<file path="config.mk">
export PLATFORM = asap7
export DESIGN_NAME = uart_rx
export DESIGN_NICKNAME = d
export VERILOG_FILES = /design/src/rtl/uart_rx.sv
export SDC_FILE = /design/constraint.sdc
export NUM_CORES = 1
export LEC_CHECK = 0
export BUFFER_PORTS_ARGS = -buffer_cell BUFx2_ASAP7_75t_R
export CELL_PAD_IN_SITES_DETAIL_PLACEMENT = 0
export CELL_PAD_IN_SITES_GLOBAL_PLACEMENT = 1
export CORE_MARGIN = 1.5
export CORE_UTILIZATION = 48
export CORNER = BC
export DETAILED_ROUTE_END_ITERATION = 12
export GPL_TIMING_DRIVEN = 0
export PLACE_DENSITY = 0.79
export SYNTH_ARGS = -nofsm -noshare
export SYNTH_HDL_FRONTEND = slang
export SYNTH_SLANG_ARGS = --single-unit
</file>
<file path="constraint.sdc">
# times in ps, capacitances in fF
create_clock -name clk -period 280 [get_ports clk]
set_input_delay 14 -clock clk [delete_from_list [all_inputs] [get_ports clk]]
set_output_delay 14 -clock clk [all_outputs]
set_load 5 [all_outputs]
</file>
<file path="src/rtl/uart_rx.sv">
`default_nettype none
// ============================================================================
// uart_rx : 8N1 UART receiver, oversampled, glitch-rejecting, framing check
// Rev 1.0
// ============================================================================
module uart_rx #(
  parameter int CLK_FRQ    = 50000000,
  parameter int BAUD_RATE  = 115200,
  parameter int OVERSAMPLE = 16
) (
  input  logic       clk,
  input  logic       areset,
  input  logic       data_in,
  output logic [7:0] data_out,
  output logic       rx_valid,
  output logic       frame_err,
  output logic       rx_busy
);

  localparam int c_DIV_RAW    = CLK_FRQ / (BAUD_RATE * OVERSAMPLE);
  localparam int c_SAMPLE_DIV = (c_DIV_RAW < 1) ? 1 : c_DIV_RAW;
  localparam int c_TW         = $clog2(OVERSAMPLE);

  localparam logic [31:0]     c_DIV_M1  = 32'(c_SAMPLE_DIV - 1);
  localparam logic [c_TW-1:0] c_HALF_M1 = c_TW'(OVERSAMPLE / 2 - 1);
  localparam logic [c_TW-1:0] c_FULL_M1 = c_TW'(OVERSAMPLE - 1);
  localparam logic [3:0]      c_LAST_BIT = 4'd7;

  typedef enum logic [1:0] {
    S_IDLE  = 2'd0,
    S_START = 2'd1,
    S_DATA  = 2'd2,
    S_STOP  = 2'd3
  } state_t;

  logic            sync1_q;
  logic            rxs_q;
  logic            rxs_prev_q, rxs_prev_d;
  logic [31:0]     div_q;
  logic            w_tick;

  state_t          state_q, state_d;
  logic [c_TW-1:0] tcnt_q, tcnt_d;
  logic [3:0]      bcnt_q, bcnt_d;
  logic [7:0]      shift_q, shift_d;
  logic [7:0]      data_q, data_d;
  logic            valid_q, valid_d;
  logic            ferr_q, ferr_d;
  logic            busy_q, busy_d;

  // Synchroniser and free-running sample-tick divider.
  always_ff @(posedge clk or posedge areset) begin
    if (areset) begin
      sync1_q <= 1'b1;
      rxs_q   <= 1'b1;
      div_q   <= '0;
    end else begin
      sync1_q <= data_in;
      rxs_q   <= sync1_q;
      div_q   <= w_tick ? '0 : div_q + 32'd1;
    end
  end

  assign w_tick = (div_q == c_DIV_M1);

  always_ff @(posedge clk or posedge areset) begin
    if (areset) begin
      state_q    <= S_IDLE;
      rxs_prev_q <= 1'b1;
      tcnt_q     <= '0;
      bcnt_q     <= '0;
      shift_q    <= '0;
      data_q     <= '0;
      valid_q    <= 1'b0;
      ferr_q     <= 1'b0;
      busy_q     <= 1'b0;
    end else begin
      state_q    <= state_d;
      rxs_prev_q <= rxs_prev_d;
      tcnt_q     <= tcnt_d;
      bcnt_q     <= bcnt_d;
      shift_q    <= shift_d;
      data_q     <= data_d;
      valid_q    <= valid_d;
      ferr_q     <= ferr_d;
      busy_q     <= busy_d;
    end
  end

  always_comb begin
    state_d    = state_q;
    tcnt_d     = tcnt_q;
    bcnt_d     = bcnt_q;
    shift_d    = shift_q;
    data_d     = data_q;
    valid_d    = 1'b0;
    ferr_d     = 1'b0;
    // Tick-sampled line history; after a low stop bit it stays 0, so a
    // held-low line cannot re-arm until it has gone high again.
    rxs_prev_d = w_tick ? rxs_q : rxs_prev_q;

    case (state_q)
      S_IDLE: begin
        if (w_tick && !rxs_q && rxs_prev_q) begin
          tcnt_d  = '0;
          state_d = S_START;
        end
      end

      S_START: begin
        if (w_tick) begin
          if (tcnt_q == c_HALF_M1) begin
            if (!rxs_q) begin
              tcnt_d  = '0;
              bcnt_d  = '0;
              state_d = S_DATA;
            end else begin
              state_d = S_IDLE;
            end
          end else begin
            tcnt_d = tcnt_q + 1'b1;
          end
        end
      end

      S_DATA: begin
        if (w_tick) begin
          if (tcnt_q == c_FULL_M1) begin
            tcnt_d  = '0;
            shift_d = {rxs_q, shift_q[7:1]};
            bcnt_d  = bcnt_q + 4'd1;
            if (bcnt_q == c_LAST_BIT) begin
              state_d = S_STOP;
            end
          end else begin
            tcnt_d = tcnt_q + 1'b1;
          end
        end
      end

      S_STOP: begin
        if (w_tick) begin
          if (tcnt_q == c_FULL_M1) begin
            tcnt_d = '0;
            if (rxs_q) begin
              data_d  = shift_q;
              valid_d = 1'b1;
            end else begin
              ferr_d = 1'b1;
            end
            state_d = S_IDLE;
          end else begin
            tcnt_d = tcnt_q + 1'b1;
          end
        end
      end

      default: begin
        state_d = S_IDLE;
        tcnt_d  = '0;
        bcnt_d  = '0;
      end
    endcase

    busy_d = (state_d != S_IDLE);
  end

  assign data_out  = data_q;
  assign rx_valid  = valid_q;
  assign frame_err = ferr_q;
  assign rx_busy   = busy_q;

endmodule
`default_nettype wire

</file>
==> results, run 1 <==
- The worst setup timing slack at the placement stage is 11.66 ps.
- The floorplan has 35 rows.
- The area growth from synthesis to layout is 18.11%.
- The post-route worst hold slack is 7.189 ps.
- For this run, the number of Yosys warnings is 1.
- The clock network power share is 50.1%.
- The proportion of layout cells with a drive suffix above 1 is 31.09%.
- Setup slack closes at 10.76 ps.
- The final route contains 2772 vias.
- The number of cells in the design after placement is 430.
- The maximum clock frequency is 3.714 GHz.
- TritonCTS built the clock tree.
- Between clock sinks in the finished design, the worst skew comes to 4.537 ps.
- Setup violations remaining at the end of the flow were counted as 0.
- Counting flops with an async set or reset pin after synthesis yields a share of 100.0%.
- In this run the static leakage power is 0.02614 uW.
- The combinational power share is 4.9%.
- The total of fill cells in the finished design is 490.
- In this run the power spent charging and discharging nets is 138.2 uW.
- The design draws 432.0 uW.
- The total core area is 92.36 sq um.
- The chip width is 12.79 um.
- 14 I/O pins were placed.
- The cell area power density is 7957 mW/mm^2.
- For this block, the routed nets add up to 691 um of wire.
- Summed over all nets, wire length on M4 after detailed routing comes to 35 um.
- The required time at the worst-slack endpoint is 310 ps.
- The deepest level of the CTS H-tree is 3.
- For this run the aggregate overflow at the end of global routing stands at 0.
- The kind of path behind the tightest hold check is in -> async.
- The number of clock buffers added by TritonCTS is 9.
- The critical path in this run is classified as reg -> reg.
- The max-slew violation total from the final report is 0.
- The longest clock path from root to sink contains 2 buffers.
- In this run, synthesis produced a sequential element count of 64.
- The first global-routing pass estimated 1.189 mm of wire.
- Setup repair after global routing left no endpoint under its margin.
- In the routed layout, each cell is associated on average with a via count of 6.079.
- The final critical path time including I/O delays and setup is 269.2 ps.
- The synthesized netlist contains 31 unique library cells.
- The prevailing post-synth register cell is DFFASRHQNx1_ASAP7_75t_R.
- The wire length the detailed router placed on M2 is 272 um.
- After clock tree synthesis, the clock-pin slew on the worst setup and hold paths is 22 ps.
- The final net count is 385.
- The maximum number of pins on one net before global-route repair is 43.
- The weighted congestion reported at the end of routability-driven placement is 0.5376.
- The portion of total power attributed to sequential cells is 45.0%.
- The tool flagged a number of max-cap violations equal to 0.
- The endpoint arrival time on the critical path is 299 ps.
- Once the floorplan was initialized, standard cells occupied 49.77% of the core.
- The per-instance average area after synthesis is 0.1624 sq um.
- The total routing usage reported by global routing is 5.478%.
- Of the available clock period, the critical path in the final layout requires 96.16%.
- For the pin with the worst max-slew slack, the measured transition is 78.67 ps.
- The number of global-route vias before repair is 2634.
- The worst supply voltage drop on vdd is 2.638 mV.
- The clock network latency to the later pin of the worst-skew pair is 45 ps.
- The first routing iteration left 53 violations.
- The count of non-filler cells in the finished layout is 456.
- The post-synthesis instance area is 45.97 sq um.
- Of all nets on the critical path, the largest fanout is 6.
- The root cell of the clock tree is BUFx2_ASAP7_75t_R.
- Leaving out fill and tap cells, the most frequent cells in the layout are DFFASRHQNx1_ASAP7_75t_R, TIEHIx1_ASAP7_75t_R, BUFx2_ASAP7_75t_R.
- The worst setup path is captured at a flop.
- The number of optimization iterations in the first detailed-route pass is 4.
- The vertical die dimension is 12.79 um.
- The number of port buffers is 13.
- Headroom to the max-slew limit came out at 75.42%.
- The clock net in this run drives a total of 64 sinks.
- The die covers 163.5 sq um.
- Cell internal power was estimated by the tool at 293.8 uW.
- The multi-input gate area in the final layout is 20.02 sq um.
- The worst setup path is launched from a flop.
- The sequential cells in the finished layout cover a total of 24.26 sq um.
- After routing, the total negative slack on setup checks comes to 0 ps.
- The synthesized netlist cell count is 283.
- The run finished with clean final reports.
- Dividing the detail-routed wire length by the instance count gives 1.515 um.
- The remaining antenna violation count is 0.
- The quantity of gates resized following cts is 0.
- The post-synthesis sequential area ratio is 52.78%.
- The final hold violation count came to 0.
- The repair_antennas step left the layout with diodes totalling 0.
- For this run, design rule violations remaining after detail routing come to 0.
- Wire segments on M3 add up to 370 um in the final route.
- The fraction of power spent switching nets is 31.99%.
- The topmost layer with routed signal wires is M5.
- The HPWL after detailed placement is 501.9 um.
-- metal layers --
| layer | up-vias | track usage, % |
|---|---|---|
| M1 | 1087 | - |
| M2 | 1586 | 12.17 |
| M3 | 86 | 11.41 |
| M4 | 13 | 1.282 |
| M5 | 0 | 1.840 |
| M6 | 0 | 0 |
| M7 | - | 0 |
-- worst paths after layout --
kind                                          from               endpoint  slack (ps)  cells past startpoint
max in group asynchronous                   areset      sync1_q$_DFF_PP1_         191                      5
min in group clk                           data_in      sync1_q$_DFF_PP1_          14                      5
worst min register to register   sync1_q$_DFF_PP1_        rxs_q$_DFF_PP1_          33                      1
worst max-delay path            div_q[0]$_DFF_PP0_    div_q[31]$_DFF_PP0_          11                      6
worst max register to register  div_q[0]$_DFF_PP0_    div_q[31]$_DFF_PP0_          11                      6
worst min-delay path                        areset  bcnt_q[3]$_DFFE_PP0P_           7                      4
-- metrics by stage --
step,cell area [sq um],util (%)
2_1_floorplan,48.73,-
3_3_place_gp,51.72,55.99
3_5_place_dp,52.05,56.35
4_1_cts,53.86,58.31
5_1_grt,54.30,58.78
6_report,54.30,58.78
-- power groups by stage --
stage	Sequential [uW]	Combinational, uW	Clock (uW)
after floorplan	201	15.2	0
after global placement	201	17.2	0
after detailed placement	201	19.4	0
after CTS	194	21.2	219
after global routing	194	23.2	229
final	194	21.4	216
-- worst max-delay path: stages (launching register included) --
cell	delay [ps]
DFFASRHQNx1_ASAP7_75t_R	57
OR5x2_ASAP7_75t_R	48
OR3x2_ASAP7_75t_R	34
OR4x2_ASAP7_75t_R	39
OR5x1_ASAP7_75t_R	42
NOR2x1_ASAP7_75t_R	14
XNOR2x1_ASAP7_75t_R	17
-- flip-flops by register name, summed over array words and instances (netlist names), 2 cells and up --
signal    cells
data_out      8
div_q        32
tcnt_q        4
state_q       2
shift_q       8
bcnt_q        4
-- cells in the mapped netlist (2+ instances only) --
| cell type | number | area, sq um |
|---|---|---|
| AO21x1_ASAP7_75t_R | 7 | 0.6124 |
| OR5x1_ASAP7_75t_R | 7 | 0.8165 |
| XOR2x2_ASAP7_75t_R | 20 | 3.208 |
| DFFASRHQNx1_ASAP7_75t_R | 64 | 24.26 |
| NOR2x1_ASAP7_75t_R | 8 | 0.6998 |
| AOI21x1_ASAP7_75t_R | 20 | 2.333 |
| BUFx2_ASAP7_75t_R | 7 | 0.5103 |
| AND3x1_ASAP7_75t_R | 3 | 0.2624 |
| OR4x1_ASAP7_75t_R | 7 | 0.7144 |
| NAND2x1_ASAP7_75t_R | 19 | 1.662 |
| OR3x2_ASAP7_75t_R | 2 | 0.2041 |
| INVx1_ASAP7_75t_R | 26 | 1.137 |
| XNOR2x2_ASAP7_75t_R | 2 | 0.3208 |
| OR3x1_ASAP7_75t_R | 16 | 1.400 |
| OAI21x1_ASAP7_75t_R | 12 | 1.400 |
| AND2x2_ASAP7_75t_R | 24 | 2.100 |
| OA21x2_ASAP7_75t_R | 8 | 0.8165 |
| OR3x4_ASAP7_75t_R | 2 | 0.2624 |
| AND4x1_ASAP7_75t_R | 7 | 0.7144 |
| OR2x2_ASAP7_75t_R | 7 | 0.6124 |
| OR2x4_ASAP7_75t_R | 5 | 0.5832 |
-- cell type report --
| type | count | area share (%) |
|---|---|---|
| plain buffers | 7 | 0.9398 |
| multi-input cells | 185 | 36.87 |
| well taps | 70 | 3.759 |
| clock inverters | 2 | 0.2954 |
| flip-flops and latches | 64 | 44.68 |
| inverters | 26 | 2.121 |
| repair buffers | 25 | 3.947 |
| tie cells | 64 | 5.156 |
| clock buffers | 13 | 2.229 |
-- logic make-up (layout without fill, tap and decap cells) --
group	Yosys count	in the layout	synth area share, %
AOI/OAI and AO/OA	51	51	12.53
DFF	64	64	52.78
xor gates and xnor gates	23	23	8.056
other	1	64	0.09515
and+or+nand+nor	111	111	22.96
buffers and inverters	33	73	3.584
-- repair_timing --
action,CTS,global route
hold buffers,6,0
endpoints found under the setup margin,0,2
endpoints found under the hold margin,23,0
setup buffers,0,5
Note: power is estimated with default switching activity, not from simulation.
==> run 2: changes to the inputs <==
- ABC_AREA: not set -> 1
- PLACE_DENSITY: 0.79 -> 0.8
==> results, run 2 <==
- The smallest setup slack after layout is 43.02 ps (+32.27 ps).
- The portion of total power attributed to sequential cells is 40.8% (-4.2 points).
- The post-detailed-routing wire length is 775 um (+12%).
- The I/O pin count is 14 (unchanged).
- The number of global-route vias before repair is 3027 (+15%).
- The share of async-settable or async-resettable flops after synthesis was 100.0% (unchanged).
- The final critical path time including I/O delays and setup is 237.0 ps (-32.27 ps).
- The total of fill cells in the finished design came to 581 (+19%).
- The maximum number of buffers from clock root to sink came to 2 (unchanged).
- The total vias in the final route came to 3180 (+15%).
- The cell area power density was 7682 mW/mm^2 (-3.5%).
- In the layout the commonest cells are DFFASRHQNx1_ASAP7_75t_R, TIEHIx1_ASAP7_75t_R, INVx1_ASAP7_75t_R.
- Setup repair after global routing left no endpoint under its margin.
- The clock sink count came to 64 (unchanged).
- The overall overflow remaining after global route was 0 (unchanged).
- The leakage power is 0.03100 uW (+19%).
- The worst setup timing slack at the placement stage was 49.78 ps (+38.12 ps).
- The combinational power share is 4.2% (-0.7 points).
- The post-synthesis sequential area ratio was 45.18% (-7.6 points).
- TritonCTS built the clock tree.
- The worst setup path is launched from a flop.
- The endpoint arrival time on the critical path is 269 ps (-30 ps).
- The initial core utilization is 49.70% (-0.069 points).
- The dominant cell type by count on the critical path is NAND2x2_ASAP7_75t_R.
- The root cell of the clock tree is BUFx2_ASAP7_75t_R.
- The DRC violation count after routing was 0 (unchanged).
- The first-pass GRT wire length was 1.334 mm (+12%).
- The kind of path behind the tightest hold check is in -> async.
- The number of port buffers is 13 (unchanged).
- The post-synthesis instance area is 53.70 sq um (+17%).
- The initial detailed-routing violation count is 50 (-5.7%).
- The final-layout setup total negative slack is 0 ps (unchanged).
- The count of distinct cell types in the synthesized netlist is 28 (-9.7%).
- The final hold violation count came to 0 (unchanged).
- The max-slew violation total from the final report is 0 (unchanged).
- The most common cell in the netlist is DFFASRHQNx1_ASAP7_75t_R.
- The final net count came to 477 (+24%).
- The total clock buffers created by CTS came to 9 (unchanged).
- The HPWL after detailed placement is 592.5 um (+18%).
- The fraction of power spent switching nets came to 29.19% (-2.8 points).
- The number of inserted diodes is 0 (unchanged).
- The vertical die dimension was 13.58 um (+6.2%).
- By startpoint and endpoint, the worst setup path is classified as reg -> reg.
- The xor and xnor fraction of the mapped netlist area is 5.376% (-2.7 points).
- The synthesized netlist cell count came to 380 (+34%).
- The total routing usage reported by global routing is 5.680% (+0.20 points).
- The compound-cell area share of the yosys netlist is 10.26% (-2.3 points).
- The flow ran to the end, and the final reports show no timing, DRC or antenna violations.
- The detailed-route vias per instance was 5.740 (-5.6%).
- The number of optimization iterations in the first detailed-route pass came to 4 (unchanged).
- The final setup violation count is 0 (unchanged).
- The number of flip-flops in the largest register came to 32 (unchanged).
- The number of placement rows was 38 (+8.6%).
- The M4 layer wire length in the routed design is 41 um (+17%).
- The flip-flop and latch count after synthesis came to 64 (unchanged).
- div_q holds more flip-flops than any other register.
- The cell internal power dissipation is 337.8 uW (+15%).
- The proportion of layout cells with a drive suffix above 1 is 21.97% (-9.1 points).
- Traced cell by cell, the critical path runs through NAND2x1 -> NOR2x1 -> NAND2x2 -> NOR2x2 -> NAND2x2 -> BUFx12f -> NAND2x2 -> OAI21x1 -> NAND2x1 -> OAI21x1.
- The portion of the clock cycle consumed by the worst path in the final layout is 84.63% (-12 points).
- The synthesized design spends more area on one cell type than any other, namely DFFASRHQNx1_ASAP7_75t_R.
- The final setup skew was 4.302 ps (-0.2351 ps).
- The remaining antenna violation count is 0 (unchanged).
- The area growth from synthesis to layout is 15.67%.
- The per-instance average area after synthesis is 0.1413 sq um (-13%).
- The weighted congestion reported at the end of routability-driven placement came to 0.5127 (-4.6%).
- The number of setup buffers added after CTS is 0 (unchanged).
- The count of non-filler cells in the finished layout came to 554 (+21%).
- The worst-case headroom to the max-slew limit was 72.42% (-3.0 points).
- The most used flip-flop cell after synthesis is DFFASRHQNx1_ASAP7_75t_R.
- Sorting the synthesized cells by how often they occur yields DFFASRHQNx1_ASAP7_75t_R, INVx1_ASAP7_75t_R, NOR2x1_ASAP7_75t_R.
- The pin slew with the least headroom to its limit was 88.25 ps (+9.581 ps).
- The largest fanout on the critical path came to 10 (+4).
- The dominant delay contributor by cell family on the critical path is simple AND/OR/NAND/NOR gates.
- The number of cells in the design after placement is 533 (+24%).
- The clock slew seen by the registers of the worst setup and hold paths is 25 ps (+2 ps).
- The category of the worst setup path capture point is a flop.
- The critical path's largest stage delay is 61 ps (+4 ps).
- The area of the die is 184.3 sq um (+13%).
- The clock network power share is 55.0% (+4.9 points).
- The average detailed-routed wire length per instance is 1.399 um (-7.7%).
- The quantity of gates resized following cts was 0 (unchanged).
- For this design, the slowest cell found on the critical path is DFFASRHQNx1_ASAP7_75t_R.
- The share of the synthesized area in the top cell type was 45.18% (-7.6 points).
- The total core area is 108.0 sq um (+17%).
- In the post-synthesis netlist, the biggest area contributors are DFFASRHQNx1_ASAP7_75t_R, NOR2x1_ASAP7_75t_R, NAND2x1_ASAP7_75t_R.
- The maximum number of pins on one net before global-route repair is 40 (-7.0%).
- The maximum clock frequency is 4.220 GHz (+14%).
- The reported max-cap violation count was 0 (unchanged).
- By area, the combinational part of the netlist is dominated by simple AND/OR/NAND/NOR gates.
- The required time at the worst-slack endpoint is 312 ps (+2 ps).
- The clock network latency to the later pin of the worst-skew pair came to 47 ps (+2 ps).
- The count of hold buffers inserted by post-cts repair was 6 (unchanged).
- The deepest level of the CTS H-tree is 3 (unchanged).
- The sum of buffers and inverters on the critical path is 1 (+1).
- The M3 routed wirelength is 384 um (+3.8%).
- The post-synthesis adder-cell area fraction is 0% (unchanged).
- The chip width is 13.58 um (+6.2%).
- The number of warnings issued by yosys is 1 (unchanged).
- The synthesized-area fraction occupied by and/or/nand/nor cells was 32.34% (+9.4 points).
- The worst supply voltage drop on vdd came to 3.804 mV (+44%).
- The wire length the detailed router placed on M2 came to 324 um (+19%).
- The switching power of the nets is 139.3 uW (+0.76%).
==> run 2: cell types whose count changed after synthesis, moves of 6 or more <==
cell | before | now
NOR2x1_ASAP7_75t_R | 8 | 59
OR2x2_ASAP7_75t_R | 7 | 0
NAND2x2_ASAP7_75t_R | 0 | 16
BUFx2_ASAP7_75t_R | 7 | 0
NAND2x1_ASAP7_75t_R | 19 | 40
OR3x1_ASAP7_75t_R | 16 | 0
INVx1_ASAP7_75t_R | 26 | 62
NOR2x2_ASAP7_75t_R | 0 | 6
AOI21x1_ASAP7_75t_R | 20 | 10
AND3x1_ASAP7_75t_R | 3 | 16
AND2x2_ASAP7_75t_R | 24 | 13
NAND3x1_ASAP7_75t_R | 0 | 9
OR5x1_ASAP7_75t_R | 7 | 0
AO21x1_ASAP7_75t_R | 7 | 21
==> run 2: final cells by class <==
cell class | count | area (sq um) | area share, %
flip-flops and latches | 64 | 24.26 | 39.06
multi-input cells | 244 | 25.76 | 41.48
clock buffers | 14 | 1.648 | 2.653
clock inverters | 1 | 0.07290 | 0.1174
well taps | 76 | 2.216 | 3.568
repair buffers | 20 | 1.706 | 2.746
inverters | 67 | 3.062 | 4.930
plain buffers | 4 | 0.5832 | 0.9390
tie cells | 64 | 2.799 | 4.507
==> run 2: worst min-delay path, cell delays in order <==
cell               delay, ps
BUFx2_ASAP7_75t_R         10
BUFx2_ASAP7_75t_R         12
BUFx2_ASAP7_75t_R         13
INVx2_ASAP7_75t_R         32
==> run 2: routing by layer <==
metal / up-vias / share of wire [%] / GRT usage, %
M7: - / 0 / 0
M6: 0 / 0 / 0
M5: 0 / 3.2 / 2.615
M4: 20 / 5.3 / 1.784
M3: 87 / 50 / 11.08
M2: 1773 / 42 / 12.46
M1: 1300 / - / -
==> run 2: cell families after synthesis <==
kind of cell    Yosys count
other cells               1
buf+inv                  71
compound gates           53
flops                    64
simple gates            173
xor+xnor                 18
==> run 2: final timing paths <==
| check | cells after the start | start | slack [ps] | to |
|---|---|---|---|---|
| setup / recovery | 10 | div_q[13]$_DFF_PP0_ | 43 | bcnt_q[0]$_DFFE_PP0P_ |
| min in group clk | 5 | data_in | 13 | sync1_q$_DFF_PP1_ |
| max in group asynchronous | 5 | areset | 195 | rxs_q$_DFF_PP1_ |
| setup reg to reg | 10 | div_q[13]$_DFF_PP0_ | 43 | bcnt_q[0]$_DFFE_PP0P_ |
| hold reg to reg | 1 | sync1_q$_DFF_PP1_ | 29 | rxs_q$_DFF_PP1_ |
| hold / removal | 4 | areset | 7 | tcnt_q[3]$_DFFE_PP0P_ |
==> run 2: power groups by stage <==
stage	clock, uW	combinational (uW)	sequential, uW
floorplan	0	14.3	201
global placement	0	16.2	201
detailed placement	0	18.4	201
CTS	267	20.2	195
global route	279	22.0	195
finish	262	20.3	195
==> run 2: per-stage QoR <==
step / utilization [%] / hold slack [ps] / power (uW) / area (sq um)
finish: 57.49 / 6.747 / 477.1 / 62.11
global route: 57.49 / 4.083 / 495.9 / 62.11
CTS: 57.49 / 5.764 / 482.0 / 62.11
detailed placement: 55.49 / 15.27 / 219.6 / 59.95
global placement: 55.18 / 15.14 / 217.6 / 59.62
floorplan: - / 4.028 / 215.5 / 56.45
==> run 3: changes to the inputs <==
- clock period: 280 -> 230 ps (I/O delays scaled with it)
==> results, run 3 (synthesized netlist as in run 2, its figures left out) <==
- The HPWL after detailed placement is 592.5 um (unchanged).
- The wire length the detailed router placed on M2 was 324 um (unchanged).
- The M3 routed wirelength came to 402 um (+4.7%).
- The area of the die is 184.3 sq um (unchanged).
- The cell at the slowest stage of the critical path is DFFASRHQNx1_ASAP7_75t_R.
- The number of flip-flops in the largest register is 32 (unchanged).
- The capture instance of the worst register-to-register path is div_q[29]$_DFF_PP0_.
- The total clock buffers created by CTS was 9 (unchanged).
- The cell area power density was 9109 mW/mm^2 (+19%).
- The leakage power is 0.03404 uW (+9.8%).
- The proportion of layout cells with a drive suffix above 1 came to 25.15% (+3.2 points).
- The detailed-route vias per instance is 5.709 (-0.55%).
- The final setup skew is 4.274 ps (-0.02783 ps).
- The largest fanout on the critical path is 5 (-5).
- The M3 track utilization from global routing is 11.23% (+0.15 points).
- The number of global-route vias before repair is 3069 (+1.4%).
- The global-route track usage on M4 is 1.784% (unchanged).
- Walking the worst path, the cells encountered are BUFx3 -> NOR2x1 -> AND4x1 -> NAND2x1 -> NOR2x1 -> NAND3x1 -> XOR2x2.
- The largest register by flop count is div_q.
- By instance count, the cell type seen most on the critical path is NOR2x1_ASAP7_75t_R.
- The worst supply voltage drop on vdd is 4.632 mV (+22%).
- The total of fill cells in the finished design is 580 (-0.17%).
- The root buffer cell chosen for the clock tree is BUFx2_ASAP7_75t_R.
- The max-slew violation total from the final report is 0 (unchanged).
- The portion of the clock cycle consumed by the worst path in the final layout is 97.94% (+13 points).
- The final-layout setup total negative slack is 0 ps (unchanged).
- The maximum number of buffers from clock root to sink is 2 (unchanged).
- The maximum clock frequency is 4.439 GHz (+5.2%).
- The post-layout utilization of the core was 59.14% (+1.6 points).
- The multi-input gate area in the final layout is 25.82 sq um (+0.23%).
- The critical path in this run is classified as reg -> reg.
- The M4 layer wire length in the routed design came to 46 um (+12%).
- The category of the worst setup path launch point is a flop.
- In this run the worst hold path is classified as in -> async.
- The number of optimization iterations in the first detailed-route pass is 4 (unchanged).
- The overall overflow remaining after global route came to 0 (unchanged).
- The initial detailed-routing violation count is 46 (-8.0%).
- The post-route worst hold slack was 4.681 ps (-2.067 ps).
- The setup slack on the worst flop-to-flop path is 5 ps (-38 ps).
- The vertical die dimension came to 13.58 um (unchanged).
- The clock slew seen by the registers of the worst setup and hold paths is 22 ps (-2 ps).
- The most critical setup path has its startpoint at div_q[5]$_DFF_PP0_.
- The register cell area after layout is 24.26 sq um (unchanged).
- The number of placement rows is 38 (unchanged).
- The first-pass GRT wire length was 1.347 mm (+0.97%).
- From synthesis to final layout, the design area changed by 18.98%.
- The weighted congestion reported at the end of routability-driven placement is 0.5127 (unchanged).
- The number of inserted diodes is 0 (unchanged).
- The chip width is 13.58 um (unchanged).
- The library cells used most frequently in the layout, excluding fill and tap cells, are DFFASRHQNx1_ASAP7_75t_R, TIEHIx1_ASAP7_75t_R, INVx1_ASAP7_75t_R.
- The required time at the worst-slack endpoint is 265 ps (-47 ps).
- The worst-case headroom to the max-slew limit is 72.36% (about the same).
- The total routing usage reported by global routing is 5.733% (+0.053 points).
- The final hold violation count is 0 (unchanged).
- The clock network latency to the later pin of the worst-skew pair is 47 ps (about the same).
- The worst register-to-register path begins at div_q[5]$_DFF_PP0_.
- The final critical path time including I/O delays and setup is 225.3 ps (-11.71 ps).
- The endpoint arrival time on the critical path is 260 ps (-8 ps).
- The post-detailed-routing wire length came to 798 um (+3.0%).
- The I/O pin count was 14 (unchanged).
- The worst setup path is captured at a flop.
- The final net count is 496 (+4.0%).
- The pin slew with the least headroom to its limit is 88.45 ps (+0.1965 ps).
- The average detailed-routed wire length per instance was 1.393 um (-0.45%).
- The initial core utilization is 49.70% (unchanged).
- The final setup violation count is 0 (unchanged).
- The depth of the worst register-to-register path came to 7 (-3).
- The total vias in the final route came to 3271 (+2.9%).
- The M2 demand-to-capacity share in global routing is 12.56% (+0.10 points).
- The remaining antenna violation count came to 0 (unchanged).
- The number of port buffers came to 13 (unchanged).
- The clock sink count is 64 (unchanged).
- The maximum number of pins on one net before global-route repair is 40 (unchanged).
- The critical path's largest stage delay came to 54 ps (-6 ps).
- The flow ran to the end, and the final reports show no timing, DRC or antenna violations.
- The total core area was 108.0 sq um (unchanged).
- The deepest level of the CTS H-tree is 3 (unchanged).
- The DRC violation count after routing is 0 (unchanged).
- TritonCTS built the clock tree.
- The reported max-cap violation count came to 0 (unchanged).
- M2 is the most crowded layer.
-- run 3: metrics by stage --
step / cell area [sq um] / total power, uW / setup slack, ps / cells
2_1_floorplan: 56.45 / 262.3 / 14.55 / 443
3_3_place_gp: 59.62 / 264.9 / -8.600 / 532
3_5_place_dp: 59.95 / 267.3 / -0.2224 / 533
4_1_cts: 62.61 / 586.7 / 0.1794 / 559
5_1_grt: 63.89 / 603.8 / -2.190 / 573
6_report: 63.89 / 582.0 / 4.738 / 573
-- run 3: worst max path at each step --
stage | slack, ps | endpoint | cells past startpoint
4_1_cts | 0.2 | tcnt_q[0]$_DFFE_PP0P_ | 10
6_report | 5 | div_q[29]$_DFF_PP0_ | 7
3_3_place_gp | -9 | rxs_q$_DFF_PP1_ | 2
3_5_place_dp | -0.2 | bcnt_q[1]$_DFFE_PP0P_ | 10
2_1_floorplan | 15 | bcnt_q[0]$_DFFE_PP0P_ | 10
5_1_grt | -2 | div_q[29]$_DFF_PP0_ | 7
-- run 3: cell type report --
cell class / count / share of cell area (%)
timing repair buffer: 39 / 5.363
tie: 64 / 4.382
inverter: 67 / 4.792
tap: 76 / 3.469
buffer: 4 / 0.9128
clock inverter: 1 / 0.1141
multi-input combinational: 244 / 40.42
clock buffer: 14 / 2.579
sequential: 64 / 37.97
-- run 3: worst max-delay path, delay by kind of cell, from the launching register on --
| kind | cells | cell delay (ps) |
|---|---|---|
| and+or+nand+nor | 5 | 108 |
| xor gates and xnor gates | 1 | 29 |
| DFF | 1 | 54 |
| buffers and inverters | 1 | 20 |
-- run 3: what timing repair did --
item / in CTS / in global routing
gates resized for setup: 0 / 1
pin swaps: 1 / 5
endpoints found under the setup margin: 8 / 11
hold buffers: 6 / 0
setup buffers: 5 / 14
endpoints found under the hold margin: 26 / 0
-- run 3: layer usage --
layer | up-vias | share of wire [%]
M1 | 1338 | -
M2 | 1808 | 41
M3 | 105 | 50
M4 | 20 | 5.8
M5 | 0 | 3.1
M6 | 0 | 0
M7 | - | 0
-- run 3: where the power goes --
| part | leakage (uW) | total, uW | internal (uW) | switching [uW] |
|---|---|---|---|---|
| registers | 0.00651 | 237 | 236 | 1.04 |
| logic | 0.0262 | 24.8 | 4.81 | 20.0 |
| clock network | 0.00135 | 320 | 171 | 150 |
| total | 0.0340 | 582 | 411 | 171 |
